`src/rtl/rtc_bus_arbiter_if.sv`:
```
// rtl/rtc_bus_arbiter_if.sv - Acceso/Dir/FRW handshake bundle between the arbiter and the RTC driver
interface rtc_bus_arbiter_if #(
   parameter int ADDR_W = 8
);
   logic              Acceso;
   logic [ADDR_W-1:0] Dir;
   logic              WR;
   logic [7:0]        Dato_out;
   logic [7:0]        Dato_in;
   logic              FRW;

   modport master (output Acceso, Dir, WR, Dato_out, input Dato_in, FRW);
   modport slave  (input Acceso, Dir, WR, Dato_out, output Dato_in, FRW);
endinterface

```
`src/rtl/rtc_bus_arbiter.sv`:
```
// rtl/rtc_bus_arbiter.sv - fixed-priority arbiter sharing one RTC read/write driver among requesters
// Optional RTC_CMD_F0_EN chains an F0 (RAM-to-RTC transfer) write after every successful write.
module rtc_bus_arbiter #(
   parameter int REQ_N   = 3,
   parameter int ADDR_W  = 8,
   parameter int ACC_CYC = 7,
   parameter int TIMEOUT = 255
) (
   input  logic                      CLK,
   input  logic                      RST,
   input  logic [REQ_N-1:0]          req,
   input  logic [REQ_N-1:0]          req_wr,
   input  logic [REQ_N*ADDR_W-1:0]   req_dir,
   input  logic [REQ_N*8-1:0]        req_wdata,
   output logic [REQ_N-1:0]          gnt,
   output logic [REQ_N-1:0]          done,
   output logic                      err,
   output logic [7:0]                rdata,
   rtc_bus_arbiter_if.master         bus
);
   localparam logic [2:0] S_IDLE      = 3'd0;
   localparam logic [2:0] S_ISSUE     = 3'd1;
   localparam logic [2:0] S_WAIT      = 3'd2;
   localparam logic [2:0] S_DONE      = 3'd3;
`ifdef RTC_CMD_F0_EN
   localparam logic [2:0] S_CMD_ISSUE = 3'd4;
   localparam logic [2:0] S_CMD_WAIT  = 3'd5;
`endif
   localparam logic [3:0] ACC_LAST = 4'(ACC_CYC);
   localparam logic [7:0] TO_LAST  = 8'(TIMEOUT - 1);

   logic [2:0]        state;
   logic [3:0]        acc_cnt;
   logic [7:0]        wait_cnt;
   logic              acceso_q;
   logic [ADDR_W-1:0] dir_q;
   logic              wr_q;
   logic [7:0]        dout_q;

   logic [REQ_N-1:0]  pick;
   logic [ADDR_W-1:0] sel_dir;
   logic              sel_wr;
   logic [7:0]        sel_wd;

   // Scan from the top index down so the lowest set request wins.
   always_comb begin
      pick    = '0;
      sel_dir = '0;
      sel_wr  = 1'b0;
      sel_wd  = '0;
      for (int i = REQ_N - 1; i >= 0; i--) begin
         if (req[i]) begin
            pick    = '0;
            pick[i] = 1'b1;
            sel_dir = req_dir[i*ADDR_W +: ADDR_W];
            sel_wr  = req_wr[i];
            sel_wd  = req_wdata[i*8 +: 8];
         end
      end
   end

   assign bus.Acceso   = acceso_q;
   assign bus.Dir      = dir_q;
   assign bus.WR       = wr_q;
   assign bus.Dato_out = dout_q;

   always_ff @(posedge CLK) begin
      if (RST) begin
         state    <= S_IDLE;
         gnt      <= '0;
         done     <= '0;
         err      <= 1'b0;
         rdata    <= 8'h00;
         acceso_q <= 1'b0;
         dir_q    <= '0;
         wr_q     <= 1'b0;
         dout_q   <= 8'h00;
         acc_cnt  <= '0;
         wait_cnt <= '0;
      end else begin
         done <= '0;
         err  <= 1'b0;
         case (state)
            S_IDLE: begin
               if (|req) begin
                  gnt      <= pick;
                  dir_q    <= sel_dir;
                  wr_q     <= sel_wr;
                  dout_q   <= sel_wd;
                  acceso_q <= 1'b1;
                  acc_cnt  <= 4'd1;
                  wait_cnt <= '0;
                  state    <= S_ISSUE;
               end
            end
            S_ISSUE: begin
               if (acc_cnt == ACC_LAST) begin
                  acceso_q <= 1'b0;
                  state    <= S_WAIT;
               end else begin
                  acc_cnt <= acc_cnt + 4'd1;
               end
            end
            S_WAIT: begin
               if (bus.FRW) begin
                  if (!wr_q) rdata <= bus.Dato_in;
`ifdef RTC_CMD_F0_EN
                  if (wr_q) begin
                     dir_q    <= ADDR_W'(8'hF0);
                     dout_q   <= 8'hF0;
                     acceso_q <= 1'b1;
                     acc_cnt  <= 4'd1;
                     wait_cnt <= '0;
                     state    <= S_CMD_ISSUE;
                  end else begin
                     done  <= gnt;
                     state <= S_DONE;
                  end
`else
                  done  <= gnt;
                  state <= S_DONE;
`endif
               end else if (wait_cnt == TO_LAST) begin
                  done  <= gnt;
                  err   <= 1'b1;
                  state <= S_DONE;
               end else if (wait_cnt != 8'hFF) begin
                  wait_cnt <= wait_cnt + 8'd1;
               end
            end
`ifdef RTC_CMD_F0_EN
            S_CMD_ISSUE: begin
               if (acc_cnt == ACC_LAST) begin
                  acceso_q <= 1'b0;
                  state    <= S_CMD_WAIT;
               end else begin
                  acc_cnt <= acc_cnt + 4'd1;
               end
            end
            S_CMD_WAIT: begin
               if (bus.FRW) begin
                  done  <= gnt;
                  state <= S_DONE;
               end else if (wait_cnt == TO_LAST) begin
                  done  <= gnt;
                  err   <= 1'b1;
                  state <= S_DONE;
               end else if (wait_cnt != 8'hFF) begin
                  wait_cnt <= wait_cnt + 8'd1;
               end
            end
`endif
            S_DONE: begin
               gnt   <= '0;
               state <= S_IDLE;
            end
            default: state <= S_IDLE;
         endcase
      end
   end
endmodule
```
`src/flat_wrapper.sv`:
```
// flat-port wrapper written by rule: the top's interface ports become plain ports
module rtc_bus_arbiter_flat 
#(
   parameter int REQ_N   = 3,
   parameter int ADDR_W  = 8,
   parameter int ACC_CYC = 7,
   parameter int TIMEOUT = 255
)
  (CLK, RST, req, req_wr, req_dir, req_wdata, gnt, done, err, rdata, bus_Acceso, bus_Dir, bus_WR, bus_Dato_out, bus_Dato_in, bus_FRW);
  rtc_bus_arbiter_if #(.ADDR_W(ADDR_W)) bus_i ();
  input  logic CLK;
  input  logic RST;
  input  logic [REQ_N-1:0] req;
  input  logic [REQ_N-1:0] req_wr;
  input  logic [REQ_N*ADDR_W-1:0] req_dir;
  input  logic [REQ_N*8-1:0] req_wdata;
  output logic [REQ_N-1:0] gnt;
  output logic [REQ_N-1:0] done;
  output logic err;
  output logic [7:0] rdata;
  output wire logic [$bits(bus_i.Acceso)-1:0] bus_Acceso;
  output wire logic [$bits(bus_i.Dir)-1:0] bus_Dir;
  output wire logic [$bits(bus_i.WR)-1:0] bus_WR;
  output wire logic [$bits(bus_i.Dato_out)-1:0] bus_Dato_out;
  input wire logic [$bits(bus_i.Dato_in)-1:0] bus_Dato_in;
  input wire logic [$bits(bus_i.FRW)-1:0] bus_FRW;
  assign bus_Acceso = bus_i.Acceso;
  assign bus_Dir = bus_i.Dir;
  assign bus_WR = bus_i.WR;
  assign bus_Dato_out = bus_i.Dato_out;
  assign bus_i.Dato_in = bus_Dato_in;
  assign bus_i.FRW = bus_FRW;
  rtc_bus_arbiter #(.REQ_N(REQ_N), .ADDR_W(ADDR_W), .ACC_CYC(ACC_CYC), .TIMEOUT(TIMEOUT)) u_core (.CLK(CLK), .RST(RST), .req(req), .req_wr(req_wr), .req_dir(req_dir), .req_wdata(req_wdata), .gnt(gnt), .done(done), .err(err), .rdata(rdata), .bus(bus_i));
endmodule
```
`config.mk`:
```
export PLATFORM = asap7
export DESIGN_NAME = rtc_bus_arbiter_flat
export DESIGN_NICKNAME = d
export VERILOG_FILES = /design/src/rtl/rtc_bus_arbiter_if.sv /design/src/rtl/rtc_bus_arbiter.sv /design/src/flat_wrapper.sv
export SDC_FILE = /design/constraint.sdc
export NUM_CORES = 1
export LEC_CHECK = 0
export BUFFER_PORTS_ARGS = -buffer_cell BUFx2_ASAP7_75t_R
export CORE_MARGIN = 1.2
export CORE_UTILIZATION = 51
export CORNER = BC
export CTS_CLUSTER_DIAMETER = 20
export DETAILED_ROUTE_END_ITERATION = 6
export PLACE_DENSITY_LB_ADDON = 0.08
export SYNTH_ARGS = -nofsm -noshare
export SYNTH_HDL_FRONTEND = slang
export SYNTH_SLANG_ARGS = --single-unit
```
`constraint.sdc`:
```
# times in ps, capacitances in fF
create_clock -name CLK -period 241 [get_ports CLK]
set_input_delay 60.25 -clock CLK [delete_from_list [all_inputs] [get_ports CLK]]
set_output_delay 60.25 -clock CLK [all_outputs]
set_load 10 [all_outputs]
```
==> After elaboration in Yosys (flattened, before gate mapping) <==
Cells that the tools add are included.
W data, S select, Z words.
{ "classes": {"n_reduce_logical": 14, "n_eq_ne": 13, "n_addsub": 2, "mux": 33, "bitwise_logic": 2} }
{ "ops": {"columns": ["operator", "n"], "rows": [
  ["$mux W8", 10],
  ["$mux W3", 10],
  ["$pmux W8 S2", 1],
  ["$reduce_and A3 Y1", 4],
  ["$pmux W3 S3", 1],
  ["$add A8 B1 Y8 const B", 1],
  ["$eq A8 B8 Y1 const B", 1],
  ["$mux W4", 2],
  ["$ne A8 B8 Y1 const B", 1],
  ["$pmux W4 S2", 1],
  ["$eq A3 B2 Y1 const B", 2],
  ["$mux W1", 6],
  ["$ne A2 B1 Y1 const B", 3],
  ["$ne A2 B2 Y1 const B", 3],
  ["$pmux W3 S2", 1],
  ["$reduce_bool A2 Y1", 3],
  ["$reduce_or A3 Y1", 2],
  ["$reduce_and A5 Y1", 1],
  ["$add A4 B1 Y4 const B", 1],
  ["$eq A4 B3 Y1 const B", 1],
  ["$reduce_and A2 Y1", 2],
  ["$eq A3 B1 Y1 const B", 1],
  ["$logic_not A3 Y1", 1],
  ["$ne A3 B2 Y1 const B", 1],
  ["other kinds (3)", 4]
]} }
{ "word_totals": {"input_bits": 65, "ff_bits": 48, "elab_cells": 75, "output_inout_bits": 33} }

==> Logic depth before layout (Yosys ltp) <==
Gate-level depths: netlist of run 1.
{ "depth": {"word_depth": 5, "depth_mapped": 8, "ltp_nobuf": 5} }

==> Worst setup path after synthesis of run 1 <==
OpenSTA, ideal clock, no wires.
{ "synth_path": {"kind": "input-to-reg", "from": "in req[2]", "to": "reg u_core.wait_cnt[6]", "setup_slack_ps": 39.3, "setup_ps": 15.2, "stages": 6, "required_time_ps": 225.8, "t_arrival_ps": 186.5, "path_buffers": 1, "cell_sequence": "OR3x2 -> OR2x6 -> OA211x2 -> BUFx6f -> NAND3x2 -> AND3x2"} }
{ "synth_between": {"elab_chain_cells": 3} }
{ "synth_rtl": {"columns": ["element", "line_no", "text"], "rows": [
  ["from (decl)", "flat_wrapper.sv:13", "input logic [REQ_N-1:0] req;"],
  ["$reduce_or A3 Y1", "rtc_bus_arbiter.sv:85", "if (|req) begin"],
  ["$ne A2 B1 Y1 (no line)", null, null],
  ["$reduce_and A5 Y1 (no line)", null, null],
  ["to (signal assigned)", "rtc_bus_arbiter.sv:128", "wait_cnt <= wait_cnt + 8'd1;"],
  ["to (decl)", "rtc_bus_arbiter.sv:34", "logic [7:0] wait_cnt;"]
]} }
Every way passes these cells.
A chain may end at the register's enable or synchronous reset.

==> Worst setup path in the final report of run 1 <==
{ "layout_path": {"from": "reg u_core.state[1]", "to": "reg u_core.dir_q[3], in the netlist u_core.bus.Dir[3]"} }
{ "layout_between": {"elab_chain_cells": 2} }
{ "layout_rtl": {"columns": ["element", "line_no", "text"], "rows": [
  ["from (decl)", "rtc_bus_arbiter.sv:32", "logic [2:0] state;"],
  ["from (signal assigned)", "rtc_bus_arbiter.sv:69", "state <= S_IDLE;"],
  ["from (signal assigned)", "rtc_bus_arbiter.sv:93", "state <= S_ISSUE;"],
  ["from (signal assigned)", "rtc_bus_arbiter.sv:99", "state <= S_WAIT;"],
  ["$logic_not A3 Y1", "rtc_bus_arbiter.sv:83", "case (state)"],
  ["$reduce_and A2 Y1 (no line)", null, null],
  ["to (signal assigned)", "rtc_bus_arbiter.sv:87", "dir_q <= sel_dir;"],
  ["to (decl)", "rtc_bus_arbiter.sv:36", "logic [ADDR_W-1:0] dir_q;"]
]} }
Every way passes these cells.

==> metrics.yaml, run 1 <==
cts_tree: "done"
ys_types: 36
tightest_slew_ps: 76.5
clock-sinks: 47
power.density_nw_per_um2: 15000
diodes: 0
cts_setup_buffers: 0
routed-wl-m3_um: 320
start_util_pct: 52.9
rsz0062_at_grt: "no"
wl_per_cell_um: 1.71
ir_drop_v: 0.00409
switchingPower_mw: 0.202
cp_cell_sequence: "AND2x2 > AND3x1 > OA211x2 > AO21x1"
cts_root_buf: "BUFx2"
placed_area_um2: 43.6
syn-cell-area_um2: 35.6
cts_buffers: 5
die_w_um: 10.8
layout-drive-gt1-share_pct: 45.0
critPathKind: "flip-flop to flip-flop"
grt_max_degree: 24
drcViolationCount: 0
r2r_start: "u_core.state[1]"
dp_hpwl_um: 570
max_clock_freq_ghz: 4.97
grt_usage_pct: 8.22
synth_top_cell_by_area: "DFFHQNx1"
detailroute.via_count: 2888
cap_violations: 0
htree_levels: 2
drt_pass1_iterations: 4
postCtsHoldBufs: 0
ys.flop_type: "DFFHQNx1"
gp_congestion: 0.585
slew_violations: 0
fin_crit_ps: 201
overflow: 0
switching_share_pct: 30.3
core-area_um2: 67.4
portBuffers: 97
setup_viol: 0
finalPower_mw: 0.669
setup_tns_ps: 0
p_int_mw: 0.466
finalInstanceArea_um2: 44.5
drt_iter0_markers: 118
ys_top_cells_by_count: "DFFHQNx1, INVx1, NOR2x1, OA211x2, AO221x1"
synth-seq-cells: 47
placement_rows: 30
routed_wl_um: 749
clk_pin_slew_ps: 35
reg2reg_to: "u_core.bus.Dir[3]"
clk_path_buf_depth: 2
dieArea_um2: 116
rr_worst_depth: 4
insertion_delay_ps: 42
cp_slowest_cell: "DFFHQNx1"
cts_resized: 0
crit_end: "u_core.bus.Dir[3]"
grt_pass1_wl_mm: 1.22
seqPwrFrac_pct: 48.3
cp-start-kind: "flip-flop"
synthArstFlopShare_pct: 0
startpoint: "u_core.state[1]"
io_pins: 98
dr_wl_m4_um: 116
hold_class: "input pin to flip-flop"
cp.required_ps: 283
die_height_um: 10.8
area_growth_pct: 24.8
cp_data_arrival_time_ps: 243
synth.net_count: 349
outcome: "finished, final reports clean"
period_share_pct: 83.5
max-slew-margin-rel_pct: 76.1
syn_area_per_cell_um2: 0.126
synth_top_area_share_pct: 38.4
wl_m2_um: 259
yosysWarningCount: 1
pwr-share-comb_pct: 24.2
pwr-share-clk_pct: 27.5
route.detailed.vias_per_inst: 6.59
endpoint_kind: "flip-flop"
critPathMaxStageDelay_ps: 67
synthCells: 284
hold_viol: 0
ys_top_cells_by_area: "DFFHQNx1, OA211x2, AO221x1"
r2r_slack_ps: 40
first_global_vias: 2794
yosysSeqAreaShare_pct: 38.4
ant_nets: 0
nNetsFinal: 443
power.leakage_nw: 26.3
finClkSkew_ps: 3.47
cp_max_fo: 17
[final cells by class]
| class | count | area (µm²) |
|---|---|---|
| Fill cell | 385 | 22.9 |
| Tap cell | 60 | 1.75 |
| Multi-Input combinational cell | 171 | 18.2 |
| Inverter | 48 | 2.16 |
| Sequential cell | 47 | 13.7 |
| Clock inverter | 1 | 0.0729 |
| Timing Repair Buffer | 105 | 7.77 |
| Clock buffer | 6 | 0.802 |
[registers in the layout (all words and copies together), names as in the netlist]
name                 cells
u_core.gnt               3
u_core.acc_cnt           4
u_core.wait_cnt          8
u_core.err               1
u_core.done              3
u_core.bus.Acceso        1
u_core.bus.Dir           8
u_core.state             2
u_core.bus.Dato_out      8
u_core.bus.WR            1
u_core.rdata             8
[metal layers]
layer  GRT usage (%)  up-vias  share of wire [%]
M7                 0        -                  0
M6                 0        0                  0
M5              3.59        0                6.9
M4              5.95       52                 15
M3              14.7      202                 43
M2              16.4     1466                 35
M1                 -     1168                  -
[logic make-up (layout without fill, tap and decap cells)]
logic type	count (synthesis)	in the layout	synth area share [%]
XOR/XNOR	2	2	0.900
AO/OA/AOI/OAI	80	80	26.3
AND/OR/NAND/NOR	89	89	23.9
buffers and inverters	66	160	10.4
flip-flops	47	47	38.4
[cells in the final DEF (no fill, tap or decap), types with 2 or more instances in the layout]
| cell type | Yosys | final |
|---|---|---|
| BUFx3 | 4 | 8 |
| AO221x1 | 17 | 17 |
| DFFHQNx1 | 47 | 47 |
| INVx1 | 47 | 47 |
| AOI21x1 | 4 | 4 |
| AO32x1 | 12 | 12 |
| AO21x1 | 16 | 16 |
| OR4x1 | 3 | 3 |
| AND4x2 | 2 | 2 |
| OA211x2 | 22 | 22 |
| OR2x2 | 9 | 9 |
| OR3x1 | 8 | 8 |
| NOR2x1 | 24 | 24 |
| AND3x1 | 7 | 7 |
| AND2x2 | 11 | 11 |
| OAI21x1 | 3 | 3 |
| OA21x2 | 4 | 4 |
| BUFx2 | 11 | 102 |
| NAND2x1 | 15 | 15 |
[per-stage QoR]
stage | instances | hold WS, ps | util [%] | setup WS [ps]
after floorplan | 284 | 35.1 | - | 39.3
after global placement | 431 | 36.4 | 64.7 | 23.5
after detailed placement | 431 | 36.3 | 64.7 | 21.6
after CTS | 438 | 35.1 | 66.0 | 39.5
after global routing | 438 | 32.9 | 66.0 | 33.2
final | 438 | 35.4 | 66.0 | 39.7
[worst min path at each step]
stage                            start  cells after the start                  to  slack (ps)
floorplan           u_core.wait_cnt[7]                      1  u_core.wait_cnt[7]          35
global placement         u_core.gnt[1]                      1      u_core.done[1]          36
detailed placement  u_core.wait_cnt[7]                      1  u_core.wait_cnt[7]          36
CTS                     bus_Dato_in[2]                      2     u_core.rdata[2]          35
global route            bus_Dato_in[0]                      2     u_core.rdata[0]          33
finish                  bus_Dato_in[2]                      2     u_core.rdata[2]          35
[critical path: cells and delay by family (launching register included)]
kind,cells,cell delay (ps)
compound gates,2,59
flops,1,67
simple gates,2,73
[power groups by stage]
stage / clock network [mW] / logic, mW / registers [mW]
after CTS: 0.186 / 0.163 / 0.323
final: 0.184 / 0.162 / 0.323
after global routing: 0.194 / 0.168 / 0.324
after global placement: 0 / 0.162 / 0.334
after detailed placement: 0 / 0.162 / 0.334
after floorplan: 0 / 0.120 / 0.332
(Power assumes the default switching activity.)
==> inputs of run 2 (changes only) <==
clock period = 190 ps   (was 241 ps; I/O delays follow)
==> metrics.yaml, run 2 (synthesis gave the netlist of run 1 again) <==
gp_congestion: 0.567
p_int_mw: 0.602
nNetsFinal: 459
n_fill_cell: 406
dp_slack_ps: -3.56
max_clock_freq_ghz: 5.49
period_share_pct: 95.8
placed_cells: 447
grt_pass1_wl_mm: 1.27
max-slew-margin-rel_pct: 78.7
slew_violations: 0
cp_max_fo: 16
drt_pass1_iterations: 4
seqPwrFrac_pct: 47.1
power.density_nw_per_um2: 18800
finClkSkew_ps: 3.99
area_growth_pct: 29.3
placement_rows: 30
diodes: 0
multiInputGateArea_um2: 18.2
setup_viol: 0
switching_share_pct: 30.6
routed_wl_um: 776
dieArea_um2: 116
first_global_vias: 3011
grt_usage_pct: 8.58
power.leakage_nw: 28.2
wl_per_cell_um: 1.71
critPathKind: "flip-flop to flip-flop"
regArea_um2: 13.7
cp_data_arrival_time_ps: 216
final_cell_mix: "BUFx2, INVx1, DFFHQNx1"
htree_levels: 2
clock-sinks: 47
portBuffers: 97
hold_class: "input pin to flip-flop"
layout-drive-gt1-share_pct: 47.6
ir_drop_v: 0.00488
tightest_slew_ps: 68.2
clk_path_buf_depth: 2
finalInstanceArea_um2: 46.1
fin_crit_ps: 182
clk_pin_slew_ps: 33
pwr-share-comb_pct: 24.7
die_w_um: 10.8
overflow: 0
grt_max_degree: 24
core-area_um2: 67.4
r2r_start: "u_core.state[1]"
endpoint_kind: "flip-flop"
hold_start: "bus_Dato_in[1]"
insertion_delay_ps: 43
r2r_slack_ps: 8
cp-start-kind: "flip-flop"
cp.required_ps: 224
drt_iter0_markers: 95
cts_buffers: 5
detailroute.via_count: 2925
rsz0062_at_grt: "no"
switchingPower_mw: 0.266
dp_hpwl_um: 612
cts_tree: "done"
die_height_um: 10.8
outcome: "finished, final reports clean"
cts_root_buf: "BUFx2"
io_pins: 98
final.setup.worst_slack_ps: 8.00
drcViolationCount: 0
ant_nets: 0
pwr-share-clk_pct: 28.2
placed_area_um2: 45.1
start_util_pct: 52.9
final_common_cell: "BUFx2"
route.detailed.vias_per_inst: 6.43
startpoint: "u_core.state[1]"
hold_viol: 0
final_cells: 455
cap_violations: 0
[run 2: cell types whose count changed in the layout (fill, tap and decap cells not counted), sizes merged]
cell  before  now
INV       49   50
BUF      111  127
[run 2: path summary, 6_finish.rpt]
check / endpoint / cells after the start
max reg2reg: u_core.rdata[6] / 6
max: u_core.rdata[6] / 6
min reg2reg: u_core.done[0] / 1
min: u_core.rdata[1] / 2
[run 2: cell type report]
class	count	share of cell area (%)
Clock inverter	2	0.316
Multi-Input combinational cell	171	39.5
Clock buffer	6	1.74
Sequential cell	47	29.8
Timing Repair Buffer	121	20.2
Tap cell	60	3.80
Inverter	48	4.68
[run 2: what timing repair did]
| action | 4_1_cts | 5_1_grt |
|---|---|---|
| hold buffers | 0 | 0 |
| resized for setup | 0 | 1 |
| setup buffers | 0 | 0 |
| endpoints found under the setup margin | 0 | 1 |
[run 2: power groups by stage]
stage	Sequential, mW	Combinational (mW)	Clock (mW)
3_3_place_gp	0.423	0.215	0
6_report	0.409	0.215	0.245
3_5_place_dp	0.423	0.216	0
4_1_cts	0.409	0.216	0.246
5_1_grt	0.410	0.224	0.256
2_1_floorplan	0.421	0.152	0
[run 2: stage by stage]
stage / power [mW] / util (%) / TNS, ps / hold WS (ps)
after floorplan: 0.573 / - / 0 / 35.1
after CTS: 0.870 / 68.4 / 0 / 21.7
after detailed placement: 0.638 / 67.0 / -16.6 / 36.4
after global routing: 0.890 / 68.4 / 0 / 19.1
after global placement: 0.638 / 67.0 / -4.17 / 36.4
final: 0.868 / 68.4 / 0 / 22.5
[run 2: worst max-delay path, stage by stage, from the launching register on]
cell and delay [ps]:
DFFHQNx1 61, INVx5 13, NAND2x2 14, OR3x1 25, BUFx3 24, NAND2x1 12, OA211x2 20
[run 2: routing by layer]
metal  vias to the layer above  global-route usage [%]  wire [µm]
M7                           -                       0          0
M6                           0                       0          0
M5                           0                    4.14         54
M4                          55                    5.67        101
M3                         169                    16.6        354
M2                        1500                    15.9        264
M1                        1201                       -          -
==> inputs of run 3 (changes only) <==
CORE_MARGIN = 0.5   (was 1.2)
clock period = 179 ps   (was 190 ps; I/O delays follow)
==> metrics.yaml, run 3 (synthesis gave the netlist of run 1 again) <==
first_global_vias: 2949
dp_slack_ps: -10.3
cp-start-kind: "flip-flop"
hold_end: "u_core.rdata[6]"
insertion_delay_ps: 44
rsz0062_at_grt: "no"
cts_buffers: 5
slew_violations: 0
max_clock_freq_ghz: 5.72
power.density_nw_per_um2: 19300
final_cell_mix: "BUFx2, INVx1, DFFHQNx1"
cap_violations: 0
portBuffers: 97
max-slew-margin-rel_pct: 78.5
finish.utilization_pct: 69.0
cts_root_buf: "BUFx2"
final.setup.worst_slack_ps: 4.04
grt_usage_pct: 10.1
gp_congestion: 0.544
drt_pass1_iterations: 4
period_share_pct: 97.7
layout-drive-gt1-share_pct: 48.8
start_util_pct: 52.9
ir_drop_v: 0.00681
tightest_slew_ps: 68.7
reg2reg_to: "u_core.bus.Dir[6]"
cp_max_fo: 11
final_common_cell: "BUFx2"
die_height_um: 9.36
r2r_start: "u_core.state[1]"
rr_worst_depth: 4
dieArea_um2: 87.6
placed_area_um2: 45.5
nNetsFinal: 464
fin_crit_ps: 175
setup_viol: 0
clk_path_buf_depth: 2
diodes: 0
cp.required_ps: 213
dp_hpwl_um: 544
finalHoldWorstSlack_ps: 18.2
startpoint: "u_core.state[1]"
postCtsHoldBufs: 0
wl_per_cell_um: 1.53
drt_iter0_markers: 81
die_w_um: 9.36
critPathKind: "flip-flop to flip-flop"
power.leakage_nw: 29.0
hold_viol: 0
core-area_um2: 67.4
detailroute.via_count: 2968
area_growth_pct: 30.3
ant_nets: 0
clk_pin_slew_ps: 36
n_fill_cell: 418
holdPathStages: 2
cts_tree: "done"
finClkSkew_ps: 5.15
htree_levels: 2
grt_pass1_wl_mm: 1.16
overflow: 0
drcViolationCount: 0
grt_max_degree: 24
endpoint_kind: "flip-flop"
outcome: "finished, final reports clean"
placement_rows: 30
route.detailed.vias_per_inst: 6.45
r2r_slack_ps: 4
routed_wl_um: 704
clock-sinks: 47
io_pins: 98
cp_data_arrival_time_ps: 209
hold_class: "input pin to flip-flop"
finalInstanceArea_um2: 46.5
setup_tns_ps: 0
hold_start: "bus_Dato_in[6]"
## run 3: changes by cell type in the layout (fill, tap and decap cells not counted)
| cell | previous run | this run |
|---|---|---|
| BUFx2 | 102 | 101 |
| BUFx3 | 22 | 28 |
| BUFx12 | 0 | 1 |
| INVx3 | 2 | 0 |
| INVx2 | 0 | 1 |
| INVx1 | 47 | 46 |
| INVx6 | 0 | 2 |
| BUFx24 | 1 | 0 |
| DFFHQNx1 | 46 | 45 |
| DFFHQNx2 | 1 | 2 |
## run 3: report_power, final
group	switching, mW	internal [mW]	total (mW)
Combinational	0.129	0.100	0.229
Clock	0.148	0.0885	0.236
Sequential	0.0136	0.419	0.433
Total	0.290	0.608	0.898
## run 3: cell type report
class | instances | area, µm² | area share (%)
repair buffers | 126 | 9.74 | 21.0
multi-input cells | 171 | 18.2 | 39.2
well taps | 60 | 1.75 | 3.77
flip-flops and latches | 47 | 13.7 | 29.6
inverters | 48 | 2.17 | 4.68
clock inverters | 2 | 0.233 | 0.502
clock buffers | 6 | 0.598 | 1.29
## run 3: metrics by stage
stage,power [mW],cells
2_1_floorplan,0.608,284
4_1_cts,0.901,459
3_3_place_gp,0.676,451
5_1_grt,0.919,460
6_report,0.898,460
3_5_place_dp,0.677,451
## run 3: worst max path at each step
stage,endpoint,slack (ps),cells past startpoint
6_report,u_core.bus.Dir[6],4,4
4_1_cts,u_core.bus.Dir[6],0.007,4
3_5_place_dp,u_core.bus.Dir[6],-10,7
3_3_place_gp,u_core.bus.Dir[6],-9,7
5_1_grt,u_core.bus.Dato_out[2],0.5,4
2_1_floorplan,u_core.wait_cnt[6],-4,6
## run 3: what timing repair did
item                       4_1_cts  5_1_grt
gates resized for setup          0        3
setup buffers                    0        1
setup endpoints to repair        0       15
## run 3: critical path, stage by stage, from the launching register on
cell	delay [ps]
DFFHQNx2	59
AND2x2	23
AND3x1	37
BUFx3	24
AO32x1	20
## run 3: layer usage
layer	vias to the layer above	wire length, µm	track usage (%)
M6	0	0	0
M1	1211	-	-
M3	174	331	20.0
M2	1531	284	22.0
M7	-	0	0
M5	0	30	3.48
M4	52	58	3.95
